<file path="src/rtl/fifo_arb_pkg.sv">
// fifo_arb_pkg
//   Shared types and helpers for the FIFO write-port arbiter (fifo_wr_arbiter)
//   and its round-robin picker (rr_pick).
//   - arb_state_e : arbiter FSM state encoding
//   - id_width()  : index width for a given requester count (at least 1 bit)
//   - rr_next()   : wrapped candidate index without a modulo operator, so a
//                   requester count that is not a power of two wraps correctly
package fifo_arb_pkg;

  typedef enum logic {
    ARB_IDLE = 1'b0,
    ARB_LOCK = 1'b1
  } arb_state_e;

  function automatic int id_width(input int n);
    return (n > 1) ? $clog2(n) : 1;
  endfunction

  // Index found 'offset' places after 'ptr' (offset in 1..n, ptr < n).
  // ptr + offset never reaches 2n, so a single conditional subtract wraps it.
  function automatic int rr_next(input int ptr, input int offset, input int n);
    int sum;
    sum = ptr + offset;
    return (sum >= n) ? sum - n : sum;
  endfunction

endpackage

</file>
<file path="src/rtl/rr_pick.sv">
// rr_pick
//   Combinational round-robin picker. Scans valid_i starting one place after
//   ptr_i (ptr_i itself is visited last) and returns the first set index.
// Ports
//   valid_i  [NUM_REQ]   request vector
//   ptr_i    [ID_WIDTH]  index of the most recent winner
//   onehot_o [NUM_REQ]   one-hot winner, zero when nothing is valid
//   id_o     [ID_WIDTH]  binary winner index, zero when nothing is valid
//   any_o                at least one request valid
module rr_pick
  import fifo_arb_pkg::*;
#(
  parameter int NUM_REQ  = 4,
  parameter int ID_WIDTH = id_width(NUM_REQ)
) (
  input  logic [NUM_REQ-1:0]  valid_i,
  input  logic [ID_WIDTH-1:0] ptr_i,
  output logic [NUM_REQ-1:0]  onehot_o,
  output logic [ID_WIDTH-1:0] id_o,
  output logic                any_o
);

  // Nested loop keeps every vector index constant; the match is found by
  // comparing each requester index against the wrapped candidate position.
  always_comb begin
    onehot_o = '0;
    id_o     = '0;
    any_o    = 1'b0;
    for (int off = 1; off <= NUM_REQ; off++) begin
      for (int j = 0; j < NUM_REQ; j++) begin
        if (!any_o && valid_i[j] && (rr_next(int'(ptr_i), off, NUM_REQ) == j)) begin
          any_o       = 1'b1;
          onehot_o[j] = 1'b1;
          id_o        = ID_WIDTH'(j);
        end
      end
    end
  end

endmodule

</file>
<file path="src/rtl/fifo_wr_arbiter.sv">
// fifo_wr_arbiter
//   Round-robin, burst-locked arbiter sharing one FIFO write port among
//   NUM_REQ requesters. A grant is held from the first beat until the beat
//   flagged last is accepted, so bursts never interleave. While locked, data,
//   valid and ready pass straight through combinationally (no data register).
//   Optional build macro FIFO_WR_ARB_WATERMARK_EN: withholds new grants while
//   fifo_counter_i >= WM_LEVEL; a burst already locked is never interrupted.
//   Without the macro fifo_counter_i is ignored.
// Ports
//   clk, rst_n        clock (rising edge), async active-low reset
//   req_data_i        packed payloads, requester k at [k*DATA_WIDTH +: DATA_WIDTH]
//   req_valid_i       per-requester valid
//   req_last_i        per-requester last-beat flag, qualified by valid
//   req_ready_o       per-requester ready, at most one bit set
//   fifo_data_o       payload to FIFO
//   fifo_wr_valid_o   write valid to FIFO
//   fifo_wr_ready_i   write ready from FIFO
//   fifo_counter_i    FIFO occupancy
//   grant_o           registered one-hot grant
//   grant_id_o        registered binary grant index (held after the burst)
//   busy_o            high while a burst owns the write port
//
//   state    | meaning
//   ARB_IDLE | no owner; arbitrate among valid requesters (one cycle)
//   ARB_LOCK | grant_id_q owns the write port until its last beat handshakes
module fifo_wr_arbiter
  import fifo_arb_pkg::*;
#(
  parameter int NUM_REQ    = 4,
  parameter int DATA_WIDTH = 32,
  parameter int FIFO_DEPTH = 32,
  parameter int ADDR_WIDTH = $clog2(FIFO_DEPTH),
  parameter int ID_WIDTH   = id_width(NUM_REQ),
  parameter int WM_LEVEL   = FIFO_DEPTH - 2
) (
  input  logic                          clk,
  input  logic                          rst_n,
  input  logic [NUM_REQ*DATA_WIDTH-1:0] req_data_i,
  input  logic [NUM_REQ-1:0]            req_valid_i,
  input  logic [NUM_REQ-1:0]            req_last_i,
  output logic [NUM_REQ-1:0]            req_ready_o,
  output logic [DATA_WIDTH-1:0]         fifo_data_o,
  output logic                          fifo_wr_valid_o,
  input  logic                          fifo_wr_ready_i,
  input  logic [ADDR_WIDTH:0]           fifo_counter_i,
  output logic [NUM_REQ-1:0]            grant_o,
  output logic [ID_WIDTH-1:0]           grant_id_o,
  output logic                          busy_o
);

  arb_state_e          state_q, state_d;
  logic [ID_WIDTH-1:0] rr_ptr_q, rr_ptr_d;
  logic [ID_WIDTH-1:0] grant_id_q, grant_id_d;
  logic [NUM_REQ-1:0]  grant_q, grant_d;

  logic [NUM_REQ-1:0]  pick_onehot;
  logic [ID_WIDTH-1:0] pick_id;
  logic                pick_any;
  logic                grant_ok;
  logic                lock;
  logic                hs;

  logic [DATA_WIDTH-1:0] req_data_arr [NUM_REQ];

  for (genvar k = 0; k < NUM_REQ; k++) begin : g_unpack
    assign req_data_arr[k] = req_data_i[k*DATA_WIDTH +: DATA_WIDTH];
  end

`ifdef FIFO_WR_ARB_WATERMARK_EN
  assign grant_ok = (fifo_counter_i < (ADDR_WIDTH+1)'(WM_LEVEL));
`else
  logic unused_wm;
  assign grant_ok  = 1'b1;
  assign unused_wm = (^fifo_counter_i) ^ (WM_LEVEL > 0);
`endif

  rr_pick #(
    .NUM_REQ  (NUM_REQ),
    .ID_WIDTH (ID_WIDTH)
  ) u_rr_pick (
    .valid_i  (req_valid_i),
    .ptr_i    (rr_ptr_q),
    .onehot_o (pick_onehot),
    .id_o     (pick_id),
    .any_o    (pick_any)
  );

  assign lock = (state_q == ARB_LOCK);
  assign hs   = lock & req_valid_i[grant_id_q] & fifo_wr_ready_i;

  // Write-port pass-through; in IDLE the data mux still follows grant_id_q
  // but valid is low, so the payload is a don't-care.
  assign fifo_data_o     = req_data_arr[grant_id_q];
  assign fifo_wr_valid_o = lock & req_valid_i[grant_id_q];

  always_comb begin
    req_ready_o = '0;
    if (lock) begin
      req_ready_o[grant_id_q] = fifo_wr_ready_i;
    end
  end

  always_comb begin
    state_d    = state_q;
    rr_ptr_d   = rr_ptr_q;
    grant_d    = grant_q;
    grant_id_d = grant_id_q;
    case (state_q)
      ARB_IDLE: begin
        if (pick_any && grant_ok) begin
          state_d    = ARB_LOCK;
          grant_d    = pick_onehot;
          grant_id_d = pick_id;
        end
      end
      ARB_LOCK: begin
        // Pointer only moves when a burst completes, so a stalled or
        // paused owner keeps the port indefinitely.
        if (hs && req_last_i[grant_id_q]) begin
          state_d  = ARB_IDLE;
          rr_ptr_d = grant_id_q;
          grant_d  = '0;
        end
      end
      default: state_d = ARB_IDLE;
    endcase
  end

  always_ff @(posedge clk or negedge rst_n) begin
    if (!rst_n) begin
      state_q    <= ARB_IDLE;
      rr_ptr_q   <= ID_WIDTH'(NUM_REQ - 1);
      grant_q    <= '0;
      grant_id_q <= '0;
    end else begin
      state_q    <= state_d;
      rr_ptr_q   <= rr_ptr_d;
      grant_q    <= grant_d;
      grant_id_q <= grant_id_d;
    end
  end

  assign grant_o    = grant_q;
  assign grant_id_o = grant_id_q;
  assign busy_o     = lock;

endmodule

</file>
<file path="config.mk">
export PLATFORM = ihp-sg13g2
export DESIGN_NAME = fifo_wr_arbiter
export DESIGN_NICKNAME = d
export VERILOG_FILES = /design/src/rtl/fifo_arb_pkg.sv /design/src/rtl/rr_pick.sv /design/src/rtl/fifo_wr_arbiter.sv
export SDC_FILE = /design/constraint.sdc
export NUM_CORES = 1
export LEC_CHECK = 0
export ABC_AREA = 0
export BUFFER_PORTS_ARGS = -buffer_cell sg13g2_buf_4
export CAP_MARGIN = 20
export CELL_PAD_IN_SITES_DETAIL_PLACEMENT = 0
export CELL_PAD_IN_SITES_GLOBAL_PLACEMENT = 1
export CORE_MARGIN = 20
export CORE_UTILIZATION = 27
export CTS_CLUSTER_DIAMETER = 100
export CTS_CLUSTER_SIZE = 4
export DETAILED_ROUTE_END_ITERATION = 6
export PLACE_DENSITY = 0.95
export SYNTH_ARGS = -nofsm -noshare
export SYNTH_HDL_FRONTEND = slang
export SYNTH_HIERARCHICAL = 1
export SYNTH_SLANG_ARGS = --single-unit
</file>
<file path="constraint.sdc">
create_clock -name clk -period 1.7 [get_ports clk]
set_input_delay 0.085 -clock clk [delete_from_list [all_inputs] [get_ports clk]]
set_output_delay 0.085 -clock clk [all_outputs]
set_load 0.02 [all_outputs]
</file>
Yosys cells after proc, flatten, opt, wreduce, memory -nomap -nowiden

Index checks and enable logic that the tools add are counted.

Bits in registers: 9
Latch bits: 0
Memory bits (writable): 0
Memory bits (read-only): 0
Bits of input ports: 145
Output and inout bits: 44
Word-level logic and storage cells: 159
Memories kept: 0

$add $sub $neg: 8
Multipliers: 0
Divide/modulo/power cells: 0
$lt $le $gt $ge: 7
Eq/ne operators: 14
Shift operators: 0
Muxes and demuxes: 66
Bitwise logic cells: 5
Reductions and logical operators: 55

Operators by type and width:

| cell                    | count |
|---|---|
| $eq A32 B3 Y1 const B   | 8 |
| $mux W32                | 6 |
| $eq A32 B2 Y1 const B   | 4 |
| $ge A32 B4 Y1 const B   | 4 |
| $logic_not A32 Y1       | 4 |
| $sub A32 B4 Y32 const B | 4 |
| $bmux W32 S2            | 1 |
| $mux W1                 | 37 |
| $logic_and A1 B1 Y1     | 33 |
| $mux W2                 | 14 |
| $logic_not A1 Y1        | 15 |
| $mux W4                 | 3 |
| $pmux W4 S2             | 1 |
| $add A2 B2 Y3 const B   | 2 |
| $reduce_and A2 Y1       | 3 |
| $add A2 B3 Y4 const B   | 1 |
| $and A4 B4 Y4           | 1 |
| $bmux W1 S2             | 2 |
| $add A2 B1 Y3 const B   | 1 |
| $ge A3 B3 Y1 const B    | 1 |
| $lt A2 B3 Y1 const B    | 1 |
| $not A2 Y3              | 1 |
| $and A1 B1 Y1           | 2 |
| $demux W1 S2            | 1 |
| 5 further kinds         | 5 |

Longest topological paths before layout

Gate-level depths: netlist of the first run.

Word-level depth: 68
Depth in mapped cells: 7
Gate-level depth less buffers: 6

Modules after synthesis

Netlist of the first run, hierarchy kept.

By module, submodules not included:

| module          | times used | cells an instance | area an instance (µm²) | sequential area each (µm²) |
|---|---|---|---|---|
| fifo_wr_arbiter | 1          | 88                | 2,162.8                | 440.9 |
| rr_pick         | 1          | 31                | 310.3                  | 0.0 |

Worst setup path before layout of the first run

Ideal clock, no wire load.

Path type: register to register
From: reg grant_id_q[1] (netlist: grant_id_o[1])
To: reg grant_q[0] (netlist: grant_o[0])
Setup time: 0.118 ns
Arrival: 1.064 ns
Required time: 1.582 ns
Slack: 0.518 ns
Cell stages (with the launch flop): 7
Path buffers: 1
Period minus slack after synthesis: 1.182 ns
Cell sequence: dfrbpq_1 buf_16 nand3b_1 a21oi_1 o21ai_1 o21ai_1 mux2_1

Cells in the longest elaborated chain, start to end: 7
Elaborated cells between the ends (all ways): 9
Those cells by class: eq/ne (1); mux (4); bitwise (2); reduce/logical (2)

RTL lines:

| what                                   | RTL line               | RTL |
|---|---|---|
| from (decl)                            | fifo_wr_arbiter.sv:53  | `logic [ID_WIDTH-1:0] grant_id_q, grant_id_d;` |
| from (signal assigned)                 | fifo_wr_arbiter.sv:139 | `grant_id_q <= grant_id_d;` |
| $bmux W1 S2                            | fifo_wr_arbiter.sv:89  | `assign hs = lock & req_valid_i[grant_id_q] & fifo_wr_ready_i;` |
| $mux W1 (implied by the code)          | fifo_wr_arbiter.sv:89  |  |
| $and A1 B1 Y1 (2 in a row)             | fifo_wr_arbiter.sv:89  |  |
| $logic_and A1 B1 Y1 (*)                | fifo_wr_arbiter.sv:119 | `if (hs && req_last_i[grant_id_q]) begin` |
| $ne A2 B1 Y1 (no source line) (*)      | n/a                    |  |
| $reduce_and A2 Y1 (no source line) (*) | n/a                    |  |
| to (signal assigned)                   | fifo_wr_arbiter.sv:138 | `grant_q <= grant_d;` |
| to (decl)                              | fifo_wr_arbiter.sv:54  | `logic [NUM_REQ-1:0] grant_q, grant_d;` |

Every way passes the cells marked *; elsewhere a longest branch is shown, timed or not. The select of a mux whose other input is x is not followed.
A chain may end at the register's enable or synchronous reset.

Final worst setup path of the first run

From: reg grant_id_q[1] (netlist: grant_id_o[1])
To: out fifo_data_o[28]

Cells in the longest elaborated chain, start to end: 4

RTL lines:

| what                                        | RTL line              | RTL |
|---|---|---|
| $not A2 Y3 (implied by the code)            | fifo_wr_arbiter.sv:93 | `assign fifo_data_o = req_data_arr[grant_id_q];` |
| $bmux W32 S2                                | fifo_wr_arbiter.sv:93 |  |
| $mux W32 (implied by the code) (2 in a row) | fifo_wr_arbiter.sv:93 |  |
| to (decl)                                   | fifo_wr_arbiter.sv:42 | `output logic [DATA_WIDTH-1:0] fifo_data_o,` |

No other way between the ends. The select of a mux whose other input is x is not followed.

==> qor.csv, run 1 <==
metric;value;unit
status;completed;
global route total overflow;0;
Unique masters post-synth;23;
Antenna Cells;0;
clock skew;1.36;ps
CTS tree;built;
tap cell count;0;
fin. max-slew vios;0;
endpoints failing setup;0;
initial antenna violation count;0;
Multi-input gate area;1860;um^2
Worst Hold Class;in -> async;
CP max-delay cell;buf_1;
crit-path cells;buf_2, buf_1, mux4_1, buf_4;
Avg Cell Area, Syn;20.8;um^2
row count;24;
Clock Latency Late Sink;160;ps
vias in the first global route;1835;
synthesized flop and latch total;9;
Syn. warnings;4;
DR vias;1675;
CP required;1620;ps
peak supply drop;6960;uV
area grow syn2layout;109;%
postcts setup bufs;0;
top cell family by delay on the critical path;buffers and inverters;
Synth Cell Area;2470;um^2
Buf+Inv Stages, Crit Path;3;
crit path capture type;output port;
Inserted Clock Buffers;3;
Slew HR;84.0;%
Seq/Total Area, Yosys;17.8;%
remaining antenna violation count;0;
Routed Metal2 length;7.17;mm
Pleak;278;nW
Crit Path Max Fanout;8;
max_cap viols;0;
CTS max path bufs;2;
largest net degree at the start of global routing;9;
Metal4 WL post-DR;161;um
# hold bufs at CTS;0;
RePlAce Congestion;0.635;
Sink Count;9;
synth top area cells;mux4_1 (51%), dfrbpq_1 (18%), o21ai_1 (4.0%);
Fillers;445;
Final #Nets;460;
Post-route DRC;0;
post-DP HPWL;11.0;mm
Final Hold Vio Count;0;
final worst slack;207;ps
post-route insts no fill;314;
placed cell count;310;
Port Buffer Count;182;
post-synth top area cell;mux4_1;
max-fanout violation count;0;
post-cts resize count;0;
Fmax achieved;670;MHz
final hold slack;99.2;ps
drt initial violations;81;
CTS H-tree depth;1;
routed wl Metal3;4.47;mm
worst path arrival time;1410;ps
Placed Area;5110;um^2
crit share post-route;87.8;%
GRT Util Overall;8.61;%
share of layout cells above drive strength 1;59.6;%
wire length per cell;37.6;um
die height;136;um
DP Worst Slack;384;ps
Fin Setup TNS;0;ps
Clock transition at path regs;40;ps
top routing layer in use;Metal4;
Starting Density;28.5;%
Max stage delay on crit path;360;ps
Initial DRT Pass Iterations;4;
core area;8670;um^2
kind of critical path;reg -> out;
io pins;189;
RSZ-0062 raised after global routing;no;
Yosys top cell area share;50.8;%
crit path time final;1490;ps
total routed wirelength;11.8;mm
final instance area;5160;um^2
vias per std cell;5.33;
Mapped Cells;119;
first-pass GRT wire length;16.1;mm
Root Driver;buf_4;
register area;441;um^2
die area;18400;um^2
Slew @ Worst Pin;400;ps
die extent in x;136;um
Critical Path Start Type;register;
syn nets;264;
Pwr per Cell Area;575;nW/um^2
==> metrics by stage <==
| stage | util, % | total power, mW |
|---|---|---|
| floorplan | - | 1.97 |
| global placement | 59.0 | 2.85 |
| detailed placement | 59.0 | 2.88 |
| CTS | 59.6 | 2.99 |
| global route | 59.6 | 3.10 |
| finish | 59.6 | 2.97 |
==> power breakdown <==
part,internal (mW),switching [mW]
registers,0.393,0.0465
clock network,0.0663,0.0433
logic,1.45,0.976
==> cells in the final DEF, fill, tap and decap left out, types with 5 or more instances in the layout <==
cell type | synthesis | layout
inv_1 | 6 | 7
nor2b_1 | 9 | 9
mux4_1 | 33 | 33
nand2_1 | 6 | 6
o21ai_1 | 11 | 11
mux2_1 | 5 | 5
buf_1 | 4 | 18
nand2b_1 | 5 | 5
nor2_1 | 9 | 9
buf_4 | 1 | 185
dfrbpq_1 | 9 | 9
==> cells in the mapped netlist, drive strengths merged <==
cell type and number:
mux4 33, o21ai 11, buf 10, nor2 10
dfrbpq 9, nor2b 9, inv 6, nand2 6
mux2 5, nand2b 5, a21o 4, a21oi 3
nand3 2, nor3 2, a221oi 1, and2 1
nand3b 1, or4 1
==> final timing paths <==
| check | startpoint | to | slack [ps] | cells past startpoint |
|---|---|---|---|---|
| min in group clk | req_valid_i[3] | busy_o$_DFF_PN0_ | 230 | 4 |
| max | grant_id_o[1]$_DFFE_PN0P_ | fifo_data_o[28] | 210 | 4 |
| max reg2reg | grant_id_o[1]$_DFFE_PN0P_ | grant_o[2]$_DFFE_PN0P_ | 430 | 5 |
| min | rst_n | grant_id_o[0]$_DFFE_PN0P_ | 100 | 1 |
| max in group asynchronous | rst_n | grant_o[3]$_DFFE_PN0P_ | 1360 | 2 |
| min reg2reg | rr_ptr_q[0]$_DFFE_PN1P_ | rr_ptr_q[0]$_DFFE_PN1P_ | 300 | 2 |
==> routing by layer <==
layer / global-route usage [%] / up-vias
Metal1: - / 905
Metal2: 24.7 / 738
Metal3: 11.4 / 32
Metal4: 0 / 0
Metal5: 0 / -
==> registers in the layout, summed over array words and instances (netlist names) <==
name        count
rr_ptr_q        2
busy_o          1
grant_id_o      2
grant_o         4
==> cells by family (layout without fill, tap and decap cells) <==
family / Yosys count / count (layout) / synth area share, %
muxes: 38 / 38 / 54.5
and+or+nand+nor: 37 / 37 / 12.9
AOI/OAI and AO/OA: 19 / 19 / 7.78
buffers and inverters: 16 / 211 / 6.97
DFF: 9 / 9 / 17.8
==> cell type report <==
class / instances / area share (%)
clock buffers: 3 / 0.843
flip-flops and latches: 9 / 8.54
repair buffers: 201 / 53.9
clock inverters: 1 / 0.105
inverters: 6 / 0.632
multi-input cells: 94 / 36.0
==> worst register-to-register path: cells and delay by family, from the launching register on <==
family	cells	stage delay (ps)
compound gates	3	590
simple gates	1	140
flops	1	260
mux	1	180
Note: power is estimated with default switching activity, not from simulation.
==> run 2: changes to the inputs <==
MAX_ROUTING_LAYER = Metal4   (was not set)
==> qor.csv, run 2 (synthesis results as in run 1) <==
metric;value;unit
Final #Nets;460;
Critical Path Start Type;register;
Fmax achieved;677;MHz
core area;8670;um^2
Slew @ Worst Pin;387;ps
crit path time final;1480;ps
Antenna Cells;0;
Reg2Reg Setup Slack;430;ps
initial antenna violation count;0;
postcts setup bufs;0;
wire length per cell;37.6;um
top routing layer in use;Metal4;
endpoints failing setup;0;
crit path capture type;output port;
drt initial violations;103;
CP required;1620;ps
global route total overflow;0;
share of layout cells above drive strength 1;59.6;%
Max stage delay on crit path;350;ps
die height;136;um
fin. max-slew vios;0;
Starting Density;28.5;%
crit-path cells;buf_2, buf_1, mux4_1, buf_4;
die extent in x;136;um
Pleak;278;nW
max_cap viols;0;
die area;18400;um^2
area grow syn2layout;109;%
Root Driver;buf_4;
crit share post-route;86.9;%
row count;24;
Port Buffer Count;182;
most frequent cells in the layout;buf_4 (185), mux4_1 (33), buf_1 (18);
clock skew;2.14;ps
io pins;189;
DR vias;1685;
largest net degree at the start of global routing;9;
Routed Metal2 length;7.10;mm
Clock Latency Late Sink;160;ps
kind of critical path;reg -> out;
routed wl Metal3;4.49;mm
Metal4 WL post-DR;210;um
Fin Setup TNS;0;ps
# hold bufs at CTS;0;
post-route insts no fill;314;
vias per std cell;5.37;
remaining antenna violation count;0;
Post-route DRC;0;
Final Hold Vio Count;0;
CTS max path bufs;2;
Initial DRT Pass Iterations;4;
fin util;59.6;%
status;completed;
final instance area;5160;um^2
Clock transition at path regs;40;ps
RSZ-0062 raised after global routing;no;
CP max-delay cell;buf_1;
most common cell after layout, fill and taps aside;buf_4;
worst path arrival time;1390;ps
CTS tree;built;
peak supply drop;6990;uV
Worst Hold Class;in -> async;
Pwr per Cell Area;575;nW/um^2
placed cell count;310;
GRT Util Overall;12.0;%
Crit Path Max Fanout;8;
Sink Count;9;
Placed Area;5110;um^2
total routed wirelength;11.8;mm
RePlAce Congestion;0.802;
max reg flops;4;
vias in the first global route;1855;
first-pass GRT wire length;16.1;mm
CTS H-tree depth;1;
tap cell count;0;
post-DP HPWL;11.0;mm
Slew HR;84.6;%
post-cts resize count;0;
max-fanout violation count;0;
Inserted Clock Buffers;3;
[run 2: cell counts in the layout (fill, tap and decap cells not counted)]
No cell type changed its count.
[run 2: worst paths after layout]
| check | startpoint | endpoint | cells past startpoint |
|---|---|---|---|
| worst max-delay path | grant_id_o[1]$_DFFE_PN0P_ | fifo_data_o[28] | 4 |
| max in group asynchronous | rst_n | grant_o[3]$_DFFE_PN0P_ | 2 |
| worst min register to register | rr_ptr_q[0]$_DFFE_PN1P_ | rr_ptr_q[0]$_DFFE_PN1P_ | 2 |
| min in group clk | req_valid_i[3] | busy_o$_DFF_PN0_ | 4 |
| worst min-delay path | rst_n | grant_id_o[0]$_DFFE_PN0P_ | 1 |
| worst max register to register | grant_id_o[1]$_DFFE_PN0P_ | grant_o[2]$_DFFE_PN0P_ | 5 |
[run 2: layout make-up]
class	instances	area, um^2
clock buffer	3	43.5
multi-input combinational	94	1860
timing repair buffer	201	2780
clock inverter	1	5.44
sequential	9	441
inverter	6	32.7
fill	445	3500
[run 2: layer usage]
metal   global-route usage, %  vias up
Metal4                      0        0
Metal3                   11.4       28
Metal5                      -        -
Metal1                      -      907
Metal2                   24.8      750
[run 2: metrics by stage]
stage / power, mW / hold WS (ps) / worst slack [ps]
6_report: 2.97 / 98.4 / 223
5_1_grt: 3.10 / 91.2 / 144
4_1_cts: 2.99 / 95.7 / 199
3_5_place_dp: 2.88 / 268 / 384
3_3_place_gp: 2.85 / 268 / 397
2_1_floorplan: 1.97 / 182 / 518
[run 2: worst max-delay path, delay by kind of cell (launching register included)]
kind / cells / cell delay, ps
DFF: 1 / 260
muxes: 1 / 330
buffers and inverters: 3 / 640
[run 2: power breakdown]
group	switching [mW]	internal, mW
clock network	0.0441	0.0663
logic	0.972	1.45
registers	0.0469	0.393
==> run 3: changes to the inputs <==
==> constraint.sdc (replaced) <==
create_clock -name clk -period 1.7 [get_ports clk]
set_input_delay 0 -clock clk [delete_from_list [all_inputs] [get_ports clk]]
set_output_delay 0 -clock clk [all_outputs]
set_load 0.02 [all_outputs]
==> qor.csv, run 3 (synthesis results as in run 1) <==
metric;value;unit
Critical Path Start Type;register;
wire length per cell;37.6;um
DP Worst Slack;402;ps
die area;18400;um^2
post-cts resize count;0;
Worst Hold Class;in -> async;
Root Driver;buf_4;
Sink Count;9;
Metal4 WL post-DR;278;um
most common cell after layout, fill and taps aside;buf_4;
area grow syn2layout;108;%
Inserted Clock Buffers;3;
crit path capture type;output port;
Routed Metal2 length;6.90;mm
Placed Area;5100;um^2
max-fanout violation count;0;
first-pass GRT wire length;16.5;mm
DR vias;1682;
R2R Path End;grant_o[2]$_DFFE_PN0P_;
max_cap viols;0;
global route total overflow;0;
max reg flops;4;
Fmax achieved;692;MHz
clock skew;1.77;ps
status;completed;
Reg2Reg Setup Slack;470;ps
RePlAce Congestion;0.804;
CTS max path bufs;2;
most frequent cells in the layout;buf_4 (185), mux4_1 (33), buf_1 (17);
# hold bufs at CTS;0;
post-DP HPWL;11.0;mm
crit share post-route;85.0;%
Starting Density;28.5;%
tap cell count;0;
CP required;1700;ps
core area;8670;um^2
peak supply drop;5250;uV
Post-route DRC;0;
worst path arrival time;1450;ps
fin. max-slew vios;0;
Crit Path Max Fanout;8;
Slew HR;84.7;%
share of layout cells above drive strength 1;59.6;%
R2R depth;5;
postcts setup bufs;0;
Clock Latency Late Sink;160;ps
CTS tree;built;
vias per std cell;5.39;
Slew @ Worst Pin;384;ps
RR Startpoint;grant_id_o[0]$_DFFE_PN0P_;
CTS H-tree depth;1;
Port Buffer Count;182;
total routed wirelength;11.7;mm
io pins;189;
initial antenna violation count;0;
Final Hold Vio Count;0;
drt initial violations;88;
crit path time final;1450;ps
GRT Util Overall;12.1;%
top routing layer in use;Metal4;
crit-path most repeated cell;buf_1;
remaining antenna violation count;0;
RSZ-0062 raised after global routing;no;
die height;136;um
kind of critical path;reg -> out;
Antenna Cells;0;
routed wl Metal3;4.56;mm
die extent in x;136;um
Final #Nets;458;
Clock transition at path regs;40;ps
crit-path cells;buf_1, buf_1, buf_1, mux4_1, buf_4;
Fin Setup TNS;0;ps
row count;24;
Max stage delay on crit path;270;ps
largest net degree at the start of global routing;9;
Pwr per Cell Area;573;nW/um^2
CP max-delay cell;buf_1;
final worst slack;255;ps
endpoints failing setup;0;
vias in the first global route;1890;
Pleak;276;nW
Initial DRT Pass Iterations;4;
final instance area;5150;um^2
-- run 3: cell types whose count changed in the layout (fill, tap and decap cells not counted), sizes merged --
cell	before	now
buf	204	202
-- run 3: report_power, final --
part / switching (mW) / internal (mW) / total, mW
Clock: 0.0438 / 0.0663 / 0.110
Combinational: 0.964 / 1.44 / 2.40
Sequential: 0.0450 / 0.392 / 0.437
-- run 3: how the worst max path moves through the flow --
stage,slack (ps),start,cells after the start,endpoint
after global routing,130,grant_id_o[1]$_DFFE_PN0P_,4,fifo_data_o[30]
after detailed placement,400,grant_id_o[1]$_DFFE_PN0P_,4,fifo_data_o[30]
after global placement,410,grant_id_o[1]$_DFFE_PN0P_,4,fifo_data_o[30]
after floorplan,520,grant_id_o[1]$_DFFE_PN0P_,6,grant_o[0]$_DFFE_PN0P_
final,250,grant_id_o[0]$_DFFE_PN0P_,5,fifo_data_o[22]
after CTS,220,grant_id_o[1]$_DFFE_PN0P_,4,fifo_data_o[30]
-- run 3: critical path: cells and delay by family (launching register included) --
family,cells,cell delay [ps]
buf+inv,4,840
flops,1,260
mux,1,190
-- run 3: per-stage QoR --
step	std cells	power, mW	hold WS [ps]	util [%]
final	312	2.95	28.9	59.4
after global routing	312	3.09	26.3	59.4
after CTS	312	2.98	31.5	59.4
after detailed placement	308	2.87	199	58.8
after global placement	308	2.85	199	58.8
after floorplan	119	1.97	97.0	-
-- run 3: area by class of cell --
cell class                      instances  area [um^2]
Sequential cell                         9          441
Inverter                                6         32.7
Clock buffer                            3         43.5
Timing Repair Buffer                  199         2770
Fill cell                             452         3520
Multi-Input combinational cell         94         1860
Clock inverter                          1         5.44
-- run 3: metal layers --
layer	vias to the layer above	global-route usage (%)
Metal1	907	-
Metal2	753	24.7
Metal3	22	11.8
Metal4	0	0
Metal5	-	-
